[config.mk]
export PLATFORM = ihp-sg13g2
export DESIGN_NAME = pipe_adder
export DESIGN_NICKNAME = d
export VERILOG_FILES = /design/src/rtl/pipe_adder_pkg.sv /design/src/rtl/pipe_adder_add_slice.sv /design/src/rtl/pipe_adder.sv
export SDC_FILE = /design/constraint.sdc
export NUM_CORES = 1
export LEC_CHECK = 0
export ABC_AREA = 1
export BUFFER_PORTS_ARGS = -buffer_cell sg13g2_buf_1
export CAP_MARGIN = 15
export CELL_PAD_IN_SITES_DETAIL_PLACEMENT = 1
export CELL_PAD_IN_SITES_GLOBAL_PLACEMENT = 2
export CORE_ASPECT_RATIO = 0.5
export CORE_UTILIZATION = 30
export CTS_CLUSTER_SIZE = 4
export DETAILED_ROUTE_END_ITERATION = 16
export GPL_TIMING_DRIVEN = 0
export HOLD_SLACK_MARGIN = 0.06
export PLACE_DENSITY = 0.63
export SYNTH_ARGS = -nofsm -noshare
export SYNTH_HDL_FRONTEND = slang
export SYNTH_HIERARCHICAL = 1
export SYNTH_SLANG_ARGS = --single-unit
[constraint.sdc]
create_clock -name clk -period 6.1 [get_ports clk]
set_input_delay 0.61 -clock clk [delete_from_list [all_inputs] [get_ports clk]]
set_output_delay 0.61 -clock clk [all_outputs]
set_load 0.02 [all_outputs]
[src/rtl/pipe_adder_pkg.sv]
// Shared types and default geometry for the pipelined wide adder/subtractor.
package pipe_adder_pkg;

    localparam int unsigned DEFAULT_WIDTH  = 100;
    localparam int unsigned DEFAULT_STAGES = 4;

    typedef enum logic {
        OP_ADD = 1'b0,
        OP_SUB = 1'b1
    } op_e;

endpackage

[src/rtl/pipe_adder_add_slice.sv]
// Combinational SLICE-bit adder used by each pipeline stage.
module add_slice #(
    parameter int unsigned SLICE = 25
) (
    input  logic [SLICE-1:0] a,
    input  logic [SLICE-1:0] b,
    input  logic             cin,
    output logic [SLICE-1:0] sum,
    output logic             cout
);

    assign {cout, sum} = (SLICE+1)'(a) + (SLICE+1)'(b) + (SLICE+1)'(cin);

endmodule

[src/rtl/pipe_adder.sv]
// Streaming add/sub split into STAGES carry-chained slices; a whole-pipe stall
// freezes every stage while the result at the output is not taken.
module pipe_adder
    import pipe_adder_pkg::*;
#(
    parameter int unsigned WIDTH  = DEFAULT_WIDTH,
    parameter int unsigned STAGES = DEFAULT_STAGES
) (
    input  logic             clk,
    input  logic             resetn,
    input  logic             in_valid,
    output logic             in_ready,
    input  logic [WIDTH-1:0] a,
    input  logic [WIDTH-1:0] b,
    input  logic             cin,
    input  op_e              op,
    output logic             out_valid,
    input  logic             out_ready,
    output logic [WIDTH-1:0] sum,
    output logic             cout,
    output logic             ovf
);

    localparam int unsigned SLICE = WIDTH / STAGES;
    localparam int unsigned LAST  = STAGES - 1;

    if ((WIDTH % STAGES) != 0) begin : g_width_check
        $error("pipe_adder: WIDTH must be an integer multiple of STAGES");
    end

    // Operands shift down by SLICE per stage; the sum fills in from the top.
    logic [WIDTH-1:0]  r_a [STAGES];
    logic [WIDTH-1:0]  r_b [STAGES];
    logic [WIDTH-1:0]  r_s [STAGES];
    logic [STAGES-1:0] r_v;
    logic [STAGES-1:0] r_c;
    logic              r_ovf;

    logic [WIDTH-1:0]  w_a_in [STAGES];
    logic [WIDTH-1:0]  w_b_in [STAGES];
    logic [WIDTH-1:0]  w_s_in [STAGES];
    logic [SLICE-1:0]  w_slice_sum [STAGES];
    logic [STAGES-1:0] w_c_in;
    logic [STAGES-1:0] w_v_in;
    logic [STAGES-1:0] w_slice_co;
    logic              w_stall;
    logic              w_ovf;

    assign w_stall = r_v[LAST] && !out_ready;

    for (genvar k = 0; k < STAGES; k++) begin : g_stage
        if (k == 0) begin : g_first
            assign w_a_in[k] = a;
            assign w_b_in[k] = (op == OP_SUB) ? ~b : b;
            assign w_c_in[k] = (op == OP_SUB) ? ~cin : cin;
            assign w_v_in[k] = in_valid;
            assign w_s_in[k] = '0;
        end else begin : g_chain
            assign w_a_in[k] = r_a[k-1];
            assign w_b_in[k] = r_b[k-1];
            assign w_c_in[k] = r_c[k-1];
            assign w_v_in[k] = r_v[k-1];
            assign w_s_in[k] = r_s[k-1];
        end

        add_slice #(
            .SLICE(SLICE)
        ) u_slice (
            .a    (w_a_in[k][SLICE-1:0]),
            .b    (w_b_in[k][SLICE-1:0]),
            .cin  (w_c_in[k]),
            .sum  (w_slice_sum[k]),
            .cout (w_slice_co[k])
        );
    end

    // Signed overflow from the effective addend MSBs seen by the last slice.
    assign w_ovf = (w_a_in[LAST][SLICE-1] == w_b_in[LAST][SLICE-1]) &&
                   (w_slice_sum[LAST][SLICE-1] != w_a_in[LAST][SLICE-1]);

    always_ff @(posedge clk) begin
        if (!resetn) begin
            r_v   <= '0;
            r_c   <= '0;
            r_ovf <= 1'b0;
            for (int k = 0; k < STAGES; k++) begin
                r_s[k] <= '0;
            end
        end else if (!w_stall) begin
            r_v   <= w_v_in;
            r_c   <= w_slice_co;
            r_ovf <= w_ovf;
            for (int k = 0; k < STAGES; k++) begin
                r_a[k] <= w_a_in[k] >> SLICE;
                r_b[k] <= w_b_in[k] >> SLICE;
                r_s[k] <= (w_s_in[k] >> SLICE) | (WIDTH'(w_slice_sum[k]) << (WIDTH - SLICE));
            end
        end
    end

    assign in_ready  = !w_stall;
    assign out_valid = r_v[LAST];
    assign sum       = r_s[LAST];
    assign cout      = r_c[LAST];
    assign ovf       = r_ovf;

endmodule

* Yosys cells after proc, flatten, opt, wreduce, memory -nomap -nowiden
Memory sizes are Yosys's and may differ from the RTL's. Index checks and enable logic that the tools add are counted.
Word-level totals: bits in registers 9, bits in writable memories 1000, input bits 206, word-level logic and storage cells 39, memories kept 3
Operators by class: add/subtract/negate cells 8, equal/unequal tests 2, multiplexer cells 10, bitwise logic cells 9, reduce and logical (&&, ||, !) cells 4
Memories:
- r_s | words 4, width 100, rd ports 4, clocked after memory_dff 0, wr ports 4, line pipe_adder.sv:34 | logic [WIDTH-1:0] r_s [STAGES];
- r_a | words 4, width 75, rd ports 3, clocked after memory_dff 0, wr ports 4, line pipe_adder.sv:32 | logic [WIDTH-1:0] r_a [STAGES];
- r_b | words 4, width 75, rd ports 3, clocked after memory_dff 0, wr ports 4, line pipe_adder.sv:33 | logic [WIDTH-1:0] r_b [STAGES];
Operators with widths (count):
- two-way mux 100 bit | 5
- OR 75 x 100 -> 100 bit | 3
- adder 25 x 25 -> 26 bit | 4
- adder 26 x 1 -> 26 bit | 4
- NOT 100 bit | 1
- two-way mux 1 bit | 5
- OR 1 bit | 4
- logical AND 1 bit | 2
- logical NOT 1 bit | 2
- == test 1 bit | 1
- != test 1 bit | 1
- NOT 1 bit | 1

* Longest topological paths before layout
Gate-level depths: netlist of run 1.
depth in word-level cells 6, mapped depth 30

* Modules after synthesis
Netlist of run 1, hierarchy kept.
Modules (own cells, without submodules):
- pipe_adder | times used 1, cells each 2335, area an instance 44815.7 µm²
- add_slice | times used 4, cells each 226, area an instance 1981.3 µm²

* Least setup slack after synthesis of run 1
Ideal clock, no wire load.
path kind input-to-reg, start input port op, end memory r_s[0][23] in the netlist's numbering, setup time 0.126 ns, arrival 2.421 ns, required time 5.974 ns, setup slack 3.552 ns, stages on the path 30, buffers on the path 3, cell sequence buf_8 buf_8 buf_2 xor2_1 nor2_2 o21ai_1 nand2_2 nand3_1 nand3_1 nand2_1 nand3_1 nand2_1 nand3_1 nand2_2 nand2_2 nand2_2 nand2_2 nand2_2 nand2_2 nand2_2 nand2_2 nand2_2 nand2_2 nand2_2 nand2_2 nand2_2 nand2_2 nand2_2 nand2_1 o21ai_1
RTL lines:
- start: declaration | line pipe_adder.sv:16 | input op_e op,
- end: declaration | line pipe_adder.sv:34

==> results of run 1 <==
## metrics by stage
step | worst slack (ns) | hold WS (ns) | total power (µW) | cell area (µm²) | utilization [%]
after floorplan | 3.55 | 0.265 | 6710 | 56800 | -
after global placement | 2.96 | 0.273 | 7110 | 59000 | 33.8
after detailed placement | 2.14 | 0.279 | 7170 | 60000 | 34.3
after CTS | 2.68 | 0.224 | 13700 | 69100 | 39.6
after global routing | 2.39 | 0.241 | 14100 | 69100 | 39.6
final | 2.83 | 0.283 | 13600 | 69100 | 39.6
## cells in the mapped netlist, drive strengths merged
cell type and number:
inv 434, nand4 4, dfrbpq 559, buf 237, and2 8, nor2 134
or2 52, xnor2 121, tiehi 1, nand3 33, nand2 881, xor2 72
nor2b 24, a21oi 65, o21ai 593, nand2b 21
## worst reg2reg max path, stage by stage (launching register included)
cell,delay [ns]
sg13g2_dfrbpq_1,0.23
sg13g2_nor2_2,0.06
sg13g2_o21ai_1,0.15
sg13g2_nand2_2,0.08
sg13g2_nand3_1,0.06
sg13g2_nand3_1,0.10
sg13g2_nand2_1,0.09
sg13g2_nand2b_2,0.06
sg13g2_nand2b_2,0.05
sg13g2_nand2b_2,0.04
sg13g2_nand2b_1,0.07
sg13g2_nand3_1,0.08
sg13g2_nand2_1,0.08
sg13g2_nand2_2,0.06
sg13g2_nand2_2,0.04
sg13g2_nand2_1,0.06
sg13g2_nand2_2,0.06
sg13g2_nand4_1,0.14
sg13g2_nand2_2,0.08
sg13g2_nand2_2,0.05
sg13g2_nand2_2,0.08
sg13g2_xnor2_1,0.10
sg13g2_inv_1,0.07
sg13g2_nand2_1,0.05
sg13g2_nand2_1,0.04
sg13g2_nand3_1,0.09
sg13g2_nand2_1,0.06
## final cells by class
cell class,count,area [µm²],share of cell area (%)
flip-flops and latches,559,27400,39.6
multi-input cells,2008,18400,26.6
clock buffers,201,9120,13.2
plain buffers,237,4600,6.66
tie cells,559,4060,5.87
repair buffers,441,3200,4.63
inverters,434,2380,3.45
clock inverters,1,5.44,0.00788
## registers in the layout (all words and copies together), names as in the netlist
register,flops
r_s,250
ovf,1
r_a,150
r_b,150
r_c,4
r_v,4
## kinds of logic after synthesis
group	share of synthesized area [%]
other cells	0.0138
buf+inv	13.3
flops	51.9
xor+xnor	5.31
compound gates	11.3
simple gates	18.2
## power groups by stage
stage / registers, µW / logic [µW] / clock network, µW
2_1_floorplan: 5720 / 998 / 0
3_3_place_gp: 5770 / 1340 / 0
3_5_place_dp: 5780 / 1400 / 0
4_1_cts: 5750 / 1410 / 6540
5_1_grt: 5780 / 1560 / 6740
6_report: 5740 / 1370 / 6470
## how the worst max path moves through the flow
stage               from    endpoint  cells after the start
CTS                   op      r_c[0]                     30
floorplan             op  r_s[0][23]                     30
global placement      op      r_c[0]                     28
global route          op      r_c[0]                     30
finish                op      r_c[0]                     30
detailed placement    op      r_c[0]                     30
## layer usage
layer	GRT usage, %	up-vias
Metal4	0	0
Metal2	18.9	9380
Metal1	-	12300
Metal3	12.4	87
Metal5	0	-
==> implementation parameters, run 1 <==
Parameter                              Value

Detailed routing
  Routed wire length on Metal4    between 700 and 800 µm
  Post-route DRC violation count    0
  Drt pass-1 iters    4
  Routed length on Metal2    69,400 µm
  Via count normalized by instance count    4.90
  Count of vias placed by the detailed router    21,800
  Routed wire length on Metal3    53,600 µm
  Violation count after the first detailed-routing iteration    712
  Post-Route WL    124,000 µm
  Routed len/inst    27.8 µm
  Highest metal layer with signal wires    Metal4
  Number of routed nets with antenna violations    0

Synthesis
  Synthesis warning total    7
  Largest area contributor in the netlist    sg13g2_dfrbpq_1
  Cells taking the most area after synthesis    sg13g2_dfrbpq_1, sg13g2_o21ai_1, sg13g2_nand2_1, sg13g2_nand2_2, sg13g2_inv_1
  Number of library cell types mapped by synthesis    25
  Syn Inst Count    3,239
  Seq cells post-synth    around 560
  Post-synthesis sequential area ratio    51.9%
  Cell area after synthesis    between 50,000 and 60,000 µm²
  Synthesized area per cell    about 16 µm²
  Area share of the largest cell type after synthesis    slightly above 50%

Job
  Max-cap viol count    0

Global routing
  Via count of the first global-routing pass    24,000
  Global-route usage over all layers    7.67%
  First-pass GRT wire length    182,000 µm
  Number of antenna violations at the first check in global routing    1
  Maximum number of pins on one net before global-route repair    17
  Leftover overflow at the end of global routing    0

Setup path
  Kind of cell with the highest combined delay on the critical path    simple AND/OR/NAND/NOR gates
  Worst-path fanout max    8
  Crit-path most repeated cell    sg13g2_nand2_2
  Slowest Stage Delay on Critical Path    0.34 ns
  Number of buffer and inverter stages on the critical path    5
  Path type of the worst setup path    primary input to flip-flop
  Worst Setup Start Kind    primary input
  Kind of end point of the critical path    flip-flop
  Setup slack of the most critical reg-to-reg path    3.86 ns
  R2R depth    26
  Arrival time reported for the critical path endpoint    3.54 ns
  Crit-path slowest cell    sg13g2_buf_1
  Worst path required time    6.37 ns
  Reg2Reg Capture Point    ovf
  Worst r2r src    r_b[2][0]

Timing
  Post-route setup TNS    0 ns
  Max-slew headroom at the worst pin    around 64%
  Final setup fails    0
  Count of pins over their slew limit    0
  Number of max-fanout violations in the final report    1
  RSZ-0062 raised after global routing    no
  Fmax achieved    306 MHz
  Final worst-path cycle share    53.6%
  Slew at the pin closest to its max-slew limit    around 0.89 ns
  Final period demand of the worst path    about 3.3 ns
  Setup clock skew after layout    between 0.02 and 0.025 ns
  Final hold vios    0

Hold path
  Number of cells traversed by the worst hold path    2
  Start point of the worst min-delay path    r_a[0][59]
  Capture endpoint of the worst hold path    r_a[1][34]
  Type of the worst min-delay path    flip-flop to flip-flop

CTS
  Clock tree root driver cell    sg13g2_buf_16
  Post-CTS repair timing setup buffer count    0
  Later-pin clock latency in the skew report    0.42 ns
  Total CTS buffers    189
  TritonCTS clock tree    done
  Clock slew seen by the registers of the worst setup and hold paths    0.02 ns
  Level count of the clock H-tree    5
  Clock tree buffer depth    4
  Number of buffers added to fix hold violations after cts    0
  Clk sinks    559
  Number of gates resized after CTS    0

Place
  Weighted congestion at the end of routability-driven global placement    around 0.47
  Placed cell count    4,236
  Input/output buffers    a little over 300
  HPWL Detailed    101,000 µm

Floorplanning
  Full die area    208,000 µm²
  Die width    628 µm
  Num tapcells    0
  Core outline area    175,000 µm²
  Initial Utilization    between 30% and 40%
  Die Y-Extent    331 µm
  Rows    between 70 and 80
  Number of primary I/O pins    310

Power
  Maximum resistive drop on vdd    8.18 mV
  Share of total power in the clock network    between 40% and 50%
  Switching share of total power    19.7%
  Part of the power in registers    42.3%
  Net Switching    about 2700 µW
  Leakage power summed over all cells    6.75 µW
  Cell Int Power    10,900 µW
  Total power density per cell area    197 nW/µm²
  Proportion of power drawn by combinational gates    between 10 and 15%

Finish
  Most frequent standard cell in the layout excluding fill and tap cells    sg13g2_nand2_1
  Signed area change from the synthesized netlist to the final layout    31.0%
  Post-route insts no fill    4,440
  Commonest cells after routing, fill and taps aside    sg13g2_nand2_1, sg13g2_o21ai_1, sg13g2_dfrbpq_1, sg13g2_tiehi, sg13g2_buf_1
  Number of inserted filler cells in the final layout    12,100
  Final #Nets    around 4,600
  Fraction of layout instances using a drive strength above 1    13.4%
  Diodes inserted    0

Run status
  Violations in the final reports    fanout limit
  Run status    finished with violations
Note: power is estimated with default switching activity, not from simulation.
==> inputs of run 2 (changes only) <==
- clock period: 6.1 -> 3.4 ns (I/O delays scaled with it)
==> implementation parameters, run 2 (same netlist as run 1, synthesis figures left out) <==
Parameter                              Value

CTS
  Level count of the clock H-tree    5
  Clock slew seen by the registers of the worst setup and hold paths    0.02 ns
  Clock tree buffer depth    4
  Clk sinks    559
  TritonCTS clock tree    done
  Post-CTS repair timing setup buffer count    0
  Later-pin clock latency in the skew report    0.42 ns
  Total CTS buffers    189
  Clock tree root driver cell    sg13g2_buf_16

Power
  Leakage power summed over all cells    6.70 µW
  Net Switching    approximately 4800 µW
  Maximum resistive drop on vdd    14.7 mV
  Total power density per cell area    348 nW/µm²
  Part of the power in registers    42.2%
  Proportion of power drawn by combinational gates    10.2%
  Switching share of total power    19.7%
  Cell Int Power    between 15,000 and 20,000 µW
  Power, Total    24,400 µW
  Share of total power in the clock network    between 40% and 50%

Detailed routing
  Violation count after the first detailed-routing iteration    ~730
  Post-Route WL    125,000 µm
  Count of vias placed by the detailed router    22,000
  Routed len/inst    around 28 µm
  Via count normalized by instance count    4.89
  Number of routed nets with antenna violations    0
  Drt pass-1 iters    4
  Post-route DRC violation count    0

Floorplanning
  Die Y-Extent    331 µm
  Num tapcells    0
  Initial Utilization    between 30 and 40%
  Rows    78
  Core outline area    between 150,000 and 200,000 µm²
  Die width    628 µm
  Number of primary I/O pins    310
  Full die area    208,000 µm²

Timing
  Final hold slack    0.131 ns
  Post-route setup TNS    0 ns
  Fmax achieved    approximately 350 MHz
  Final period demand of the worst path    between 2 and 3 ns
  Setup clock skew after layout    0.0205 ns
  Final worst-path cycle share    83.2%
  Number of max-fanout violations in the final report    1
  Max-slew headroom at the worst pin    64.6%
  Slew at the pin closest to its max-slew limit    0.887 ns
  Final hold vios    0
  Final setup fails    0
  RSZ-0062 raised after global routing    no
  Count of pins over their slew limit    0

Finish
  Top Registers    r_s: 250 flops, r_a: 150 flops, r_b: 150 flops
  Diodes inserted    0
  Fraction of layout instances using a drive strength above 1    between 10% and 20%
  Signed area change from the synthesized netlist to the final layout    32.9%
  Area of the multi-input gates    18,400 µm²
  Footprint of the flip-flops and latches    27,400 µm²
  Most frequent standard cell in the layout excluding fill and tap cells    sg13g2_nand2_1
  Number of inserted filler cells in the final layout    12,000
  Final #Nets    4,695
  Post-route cell area    roughly 70,000 µm²
  Number of flip-flops in the largest register    250
  Commonest cells after routing, fill and taps aside    sg13g2_nand2_1, sg13g2_o21ai_1, sg13g2_dfrbpq_1, sg13g2_tiehi, sg13g2_buf_1
  Reg with most FFs    r_s

Place
  Input/output buffers    308
  HPWL Detailed    101,000 µm
  Area after detailed placement    60,000 µm²
  Weighted congestion at the end of routability-driven global placement    0.467

Global routing
  Leftover overflow at the end of global routing    0
  Maximum number of pins on one net before global-route repair    17
  Via count of the first global-routing pass    24,200
  Number of antenna violations at the first check in global routing    1
  Global-route usage over all layers    7.72%
  First-pass GRT wire length    183,000 µm

Setup path
  Kind of end point of the critical path    flip-flop
  Path type of the worst setup path    primary input to flip-flop
  Reg2Reg Capture Point    ovf
  Slowest Stage Delay on Critical Path    between 0.3 and 0.4 ns
  Worst-path fanout max    8
  Launch point of the critical path    op
  Crit-path most repeated cell    sg13g2_nand2_2
  Worst r2r src    r_b[2][0]
  Worst path required time    3.67 ns
  Crit-path slowest cell    sg13g2_buf_1
  Worst Setup Start Kind    primary input
  R2R depth    26
  Arrival time reported for the critical path endpoint    3.10 ns
  Setup slack of the most critical reg-to-reg path    1.15 ns

Hold path
  Number of cells traversed by the worst hold path    3
  Capture endpoint of the worst hold path    r_a[0][19]
  Start point of the worst min-delay path    a[44]
  Type of the worst min-delay path    primary input to flip-flop

Run status
  Violations in the final reports    fanout limit
  Run status    finished with violations

Job
  Max-cap viol count    0
[run 2: per-stage QoR]
step	setup WS (ns)	std cells	utilization (%)
floorplan	1.12	3797	-
global placement	0.533	4105	33.8
detailed placement	-0.289	4236	34.3
CTS	0.254	4498	40.1
global route	0.181	4500	40.1
finish	0.571	4500	40.1
[run 2: power groups by stage]
stage          Combinational [µW]  Clock, µW  Sequential [µW]
2_1_floorplan                1790          0            10300
3_3_place_gp                 2410          0            10400
3_5_place_dp                 2500          0            10400
4_1_cts                      2560      11700            10300
5_1_grt                      2850      12100            10400
6_report                     2500      11600            10300
[run 2: worst max-delay path, delay by kind of cell]
| family | cells | cell delay [ns] |
|---|---|---|
| AOI/OAI and AO/OA | 2 | 0.20 |
| and+or+nand+nor | 22 | 1.50 |
| xor gates and xnor gates | 1 | 0.21 |
| buffers and inverters | 5 | 0.84 |
[run 2: final cells by class]
type	count	area share, %
plain buffers	237	6.57
clock buffers	201	13.0
clock inverters	1	0.00777
inverters	434	3.40
multi-input cells	2008	26.2
flip-flops and latches	559	39.1
tie cells	559	5.79
repair buffers	501	5.97
[run 2: how the worst max path moves through the flow]
stage,to,slack [ns]
global route,r_c[0],0.18
detailed placement,r_c[0],-0.29
floorplan,r_s[0][23],1.12
global placement,r_c[0],0.53
CTS,r_c[0],0.25
finish,r_c[0],0.57
[run 2: what timing repair did]
item / CTS / global route
resized for setup: 0 / 1
hold buffers: 60 / 0
setup endpoints to repair: 0 / 1
hold endpoints to repair: 60 / 0
[run 2: routing by layer]
layer | part of all wire (%) | wire length (µm) | GRT usage (%) | vias up
Metal1 | - | - | - | 12400
Metal2 | 56 | 70100 | 19.0 | 9501
Metal3 | 43 | 53800 | 12.4 | 88
Metal4 | 0.54 | 669 | 0 | 0
Metal5 | 0 | 0 | 0 | -
==> inputs of run 3 (changes only) <==
- ABC_AREA: 1 -> 0
- PLACE_DENSITY: 0.63 -> 0.62
- clock period: 3.4 -> 2.59 ns (I/O delays scaled with it)
==> implementation parameters, run 3 <==
Parameter                              Value

Floorplanning
  Initial Utilization    30.4%
  Die Y-Extent    333 µm
  Number of primary I/O pins    310
  Core outline area    175,000 µm²
  Rows    78
  Full die area    around 210,000 µm²
  Num tapcells    0
  Die width    between 600 and 700 µm

CTS
  Later-pin clock latency in the skew report    0.42 ns
  Clock tree root driver cell    sg13g2_buf_16
  Level count of the clock H-tree    5
  Clk sinks    559
  Total CTS buffers    189
  Clock slew seen by the registers of the worst setup and hold paths    0.02 ns
  Clock tree buffer depth    4
  TritonCTS clock tree    done

Power
  Maximum resistive drop on vdd    ~6.3 mV
  Leakage power summed over all cells    just under 7 µW
  Total power density per cell area    a little under 500 nW/µm²

Setup path
  Cell Chain, Critical Path    buf_8, buf_16, buf_8, buf_8, xor2_1, buf_2, a22oi_1, o21ai_1, a21o_1, a221oi_1, and2_2, a221oi_1, nor4_2, or4_1, nor2b_1, o21ai_1, mux2_1, and2_1
  Worst-path fanout max    8
  Slowest Stage Delay on Critical Path    0.26 ns
  Worst Setup Start Kind    primary input
  Path type of the worst setup path    primary input to flip-flop
  Kind of cell with the highest combined delay on the critical path    compound AO/OA/AOI/OAI gates
  Arrival time reported for the critical path endpoint    ~2.6 ns
  Crit-path most repeated cell    sg13g2_buf_8
  Number of buffer and inverter stages on the critical path    5
  Worst path required time    2.88 ns
  Kind of end point of the critical path    flip-flop
  Crit-path slowest cell    sg13g2_a221oi_1

Timing
  Slew at the pin closest to its max-slew limit    between 0.6 and 0.7 ns
  Final setup fails    0
  Setup clock skew after layout    0.0160 ns
  Post-route setup TNS    0 ns
  Final Worst Setup Slack    0.254 ns
  Max-slew headroom at the worst pin    between 70% and 80%
  Count of pins over their slew limit    0
  Final hold vios    0
  Final worst-path cycle share    90.2%
  Number of max-fanout violations in the final report    1
  Fmax achieved    428 MHz
  Final period demand of the worst path    2.34 ns

Detailed routing
  Count of vias placed by the detailed router    20,300
  Post-Route WL    119,000 µm
  Number of routed nets with antenna violations    0
  Routed len/inst    about 31 µm
  Violation count after the first detailed-routing iteration    594
  Post-route DRC violation count    0
  Routed length on Metal2    68,900 µm
  Via count normalized by instance count    around 5.2
  Routed wire length on Metal4    742 µm
  Drt pass-1 iters    4
  Routed wire length on Metal3    49,600 µm

Synthesis
  Most frequent cells after synthesis    sg13g2_dfrbpq_1, sg13g2_mux2_1, sg13g2_and2_1, sg13g2_xor2_1, sg13g2_xnor2_1
  Cells taking the most area after synthesis    sg13g2_dfrbpq_1, sg13g2_mux2_1, sg13g2_and2_1, sg13g2_xor2_1, sg13g2_xnor2_1
  Synthesis warning total    7
  Synthesized area per cell    20.7 µm²
  Post-synthesis sequential area ratio    51.4%
  Seq cells post-synth    559
  Cell with the most instances after synthesis    sg13g2_dfrbpq_1
  Area share of the largest cell type after synthesis    51.4%
  Syn Inst Count    approximately 2,600
  Cell area after synthesis    53,300 µm²
  Largest area contributor in the netlist    sg13g2_dfrbpq_1
  Number of library cell types mapped by synthesis    37
  Primary flip-flop cell chosen by synthesis mapping    sg13g2_dfrbpq_1

Run status
  Violations in the final reports    fanout limit
  Run status    finished with violations

Hold path
  Type of the worst min-delay path    primary input to flip-flop

Global routing
  Leftover overflow at the end of global routing    0
  Number of antenna violations at the first check in global routing    0
  First-pass GRT wire length    176,000 µm
  Maximum number of pins on one net before global-route repair    17
  Via count of the first global-routing pass    22,800
  Global-route usage over all layers    7.33%

Finish
  Number of inserted filler cells in the final layout    11,500
  Number of flip-flops in the largest register    250
  Reg with most FFs    r_s
  Final #Nets    4,086
  Signed area change from the synthesized netlist to the final layout    34.9%
  Fraction of layout instances using a drive strength above 1    between 7 and 8%
  Top Registers    r_s: 250 flops, r_a: 150 flops, r_b: 150 flops
  Commonest cells after routing, fill and taps aside    sg13g2_dfrbpq_1, sg13g2_tiehi, sg13g2_mux2_1
  Diodes inserted    0

Place
  Input/output buffers    307
  Worst setup timing slack at the placement stage    -1.34 ns
  HPWL Detailed    92,300 µm
  Weighted congestion at the end of routability-driven global placement    around 0.45

Job
  Max-cap viol count    0
## run 3: metrics by stage
step	cells	hold slack [ns]	cell area [µm²]	total power (µW)	utilization (%)
6_report	3891	0.112	71900	35000	40.9
3_3_place_gp	3434	0.304	59500	19600	33.9
4_1_cts	3878	0.0606	71700	35400	40.8
3_5_place_dp	3530	0.307	60200	19800	34.3
2_1_floorplan	3127	0.299	57300	18300	-
5_1_grt	3891	0.0734	71900	36500	40.9
## run 3: path summary, 6_finish.rpt
kind,end,slack [ns],depth (start not counted),from
worst min register to register,r_b[2][18],0.31,1,r_b[1][43]
worst max-delay path,r_c[0],0.25,18,op
worst max register to register,r_c[2],0.38,11,r_a[1][9]
worst min-delay path,r_a[0][25],0.11,2,a[50]
## run 3: cell type report
cell class | instances | area (µm²) | area share (%)
Sequential cell | 559 | 27400 | 38.1
Multi-Input combinational cell | 1771 | 23000 | 32.0
Clock buffer | 201 | 9120 | 12.7
Timing Repair Buffer | 563 | 5390 | 7.51
Tie cell | 559 | 4060 | 5.65
Buffer | 203 | 2730 | 3.80
Inverter | 34 | 198 | 0.275
Clock inverter | 1 | 5.44 | 0.00757
## run 3: per-layer routing
metal,part of all wire [%],up-vias,global-route usage (%)
Metal1,-,11300,-
Metal2,58,8975,18.5
Metal3,42,80,11.5
Metal4,0.62,4,0
Metal5,0.029,-,0
## run 3: kinds of logic after synthesis
family	share of synthesized area, %
AND/OR/NAND/NOR	11.1
flip-flops	51.4
multiplexers	19.0
XOR/XNOR	8.20
AO/OA/AOI/OAI	4.81
buffers and inverters	5.46
other	0.0136
## run 3: what timing repair did
action / 4_1_cts / 5_1_grt
endpoints found under the hold margin: 135 / 2
pin swaps: 14 / 15
setup endpoints to repair: 13 / 1
setup buffers: 12 / 11
hold buffers: 135 / 2
gates resized for setup: 8 / 7
## run 3: power by group
group          total [µW]  internal (µW)  switching [µW]
Sequential          14500          13700             849
Combinational        5270           2890            2380
Clock               15200          11200            4000
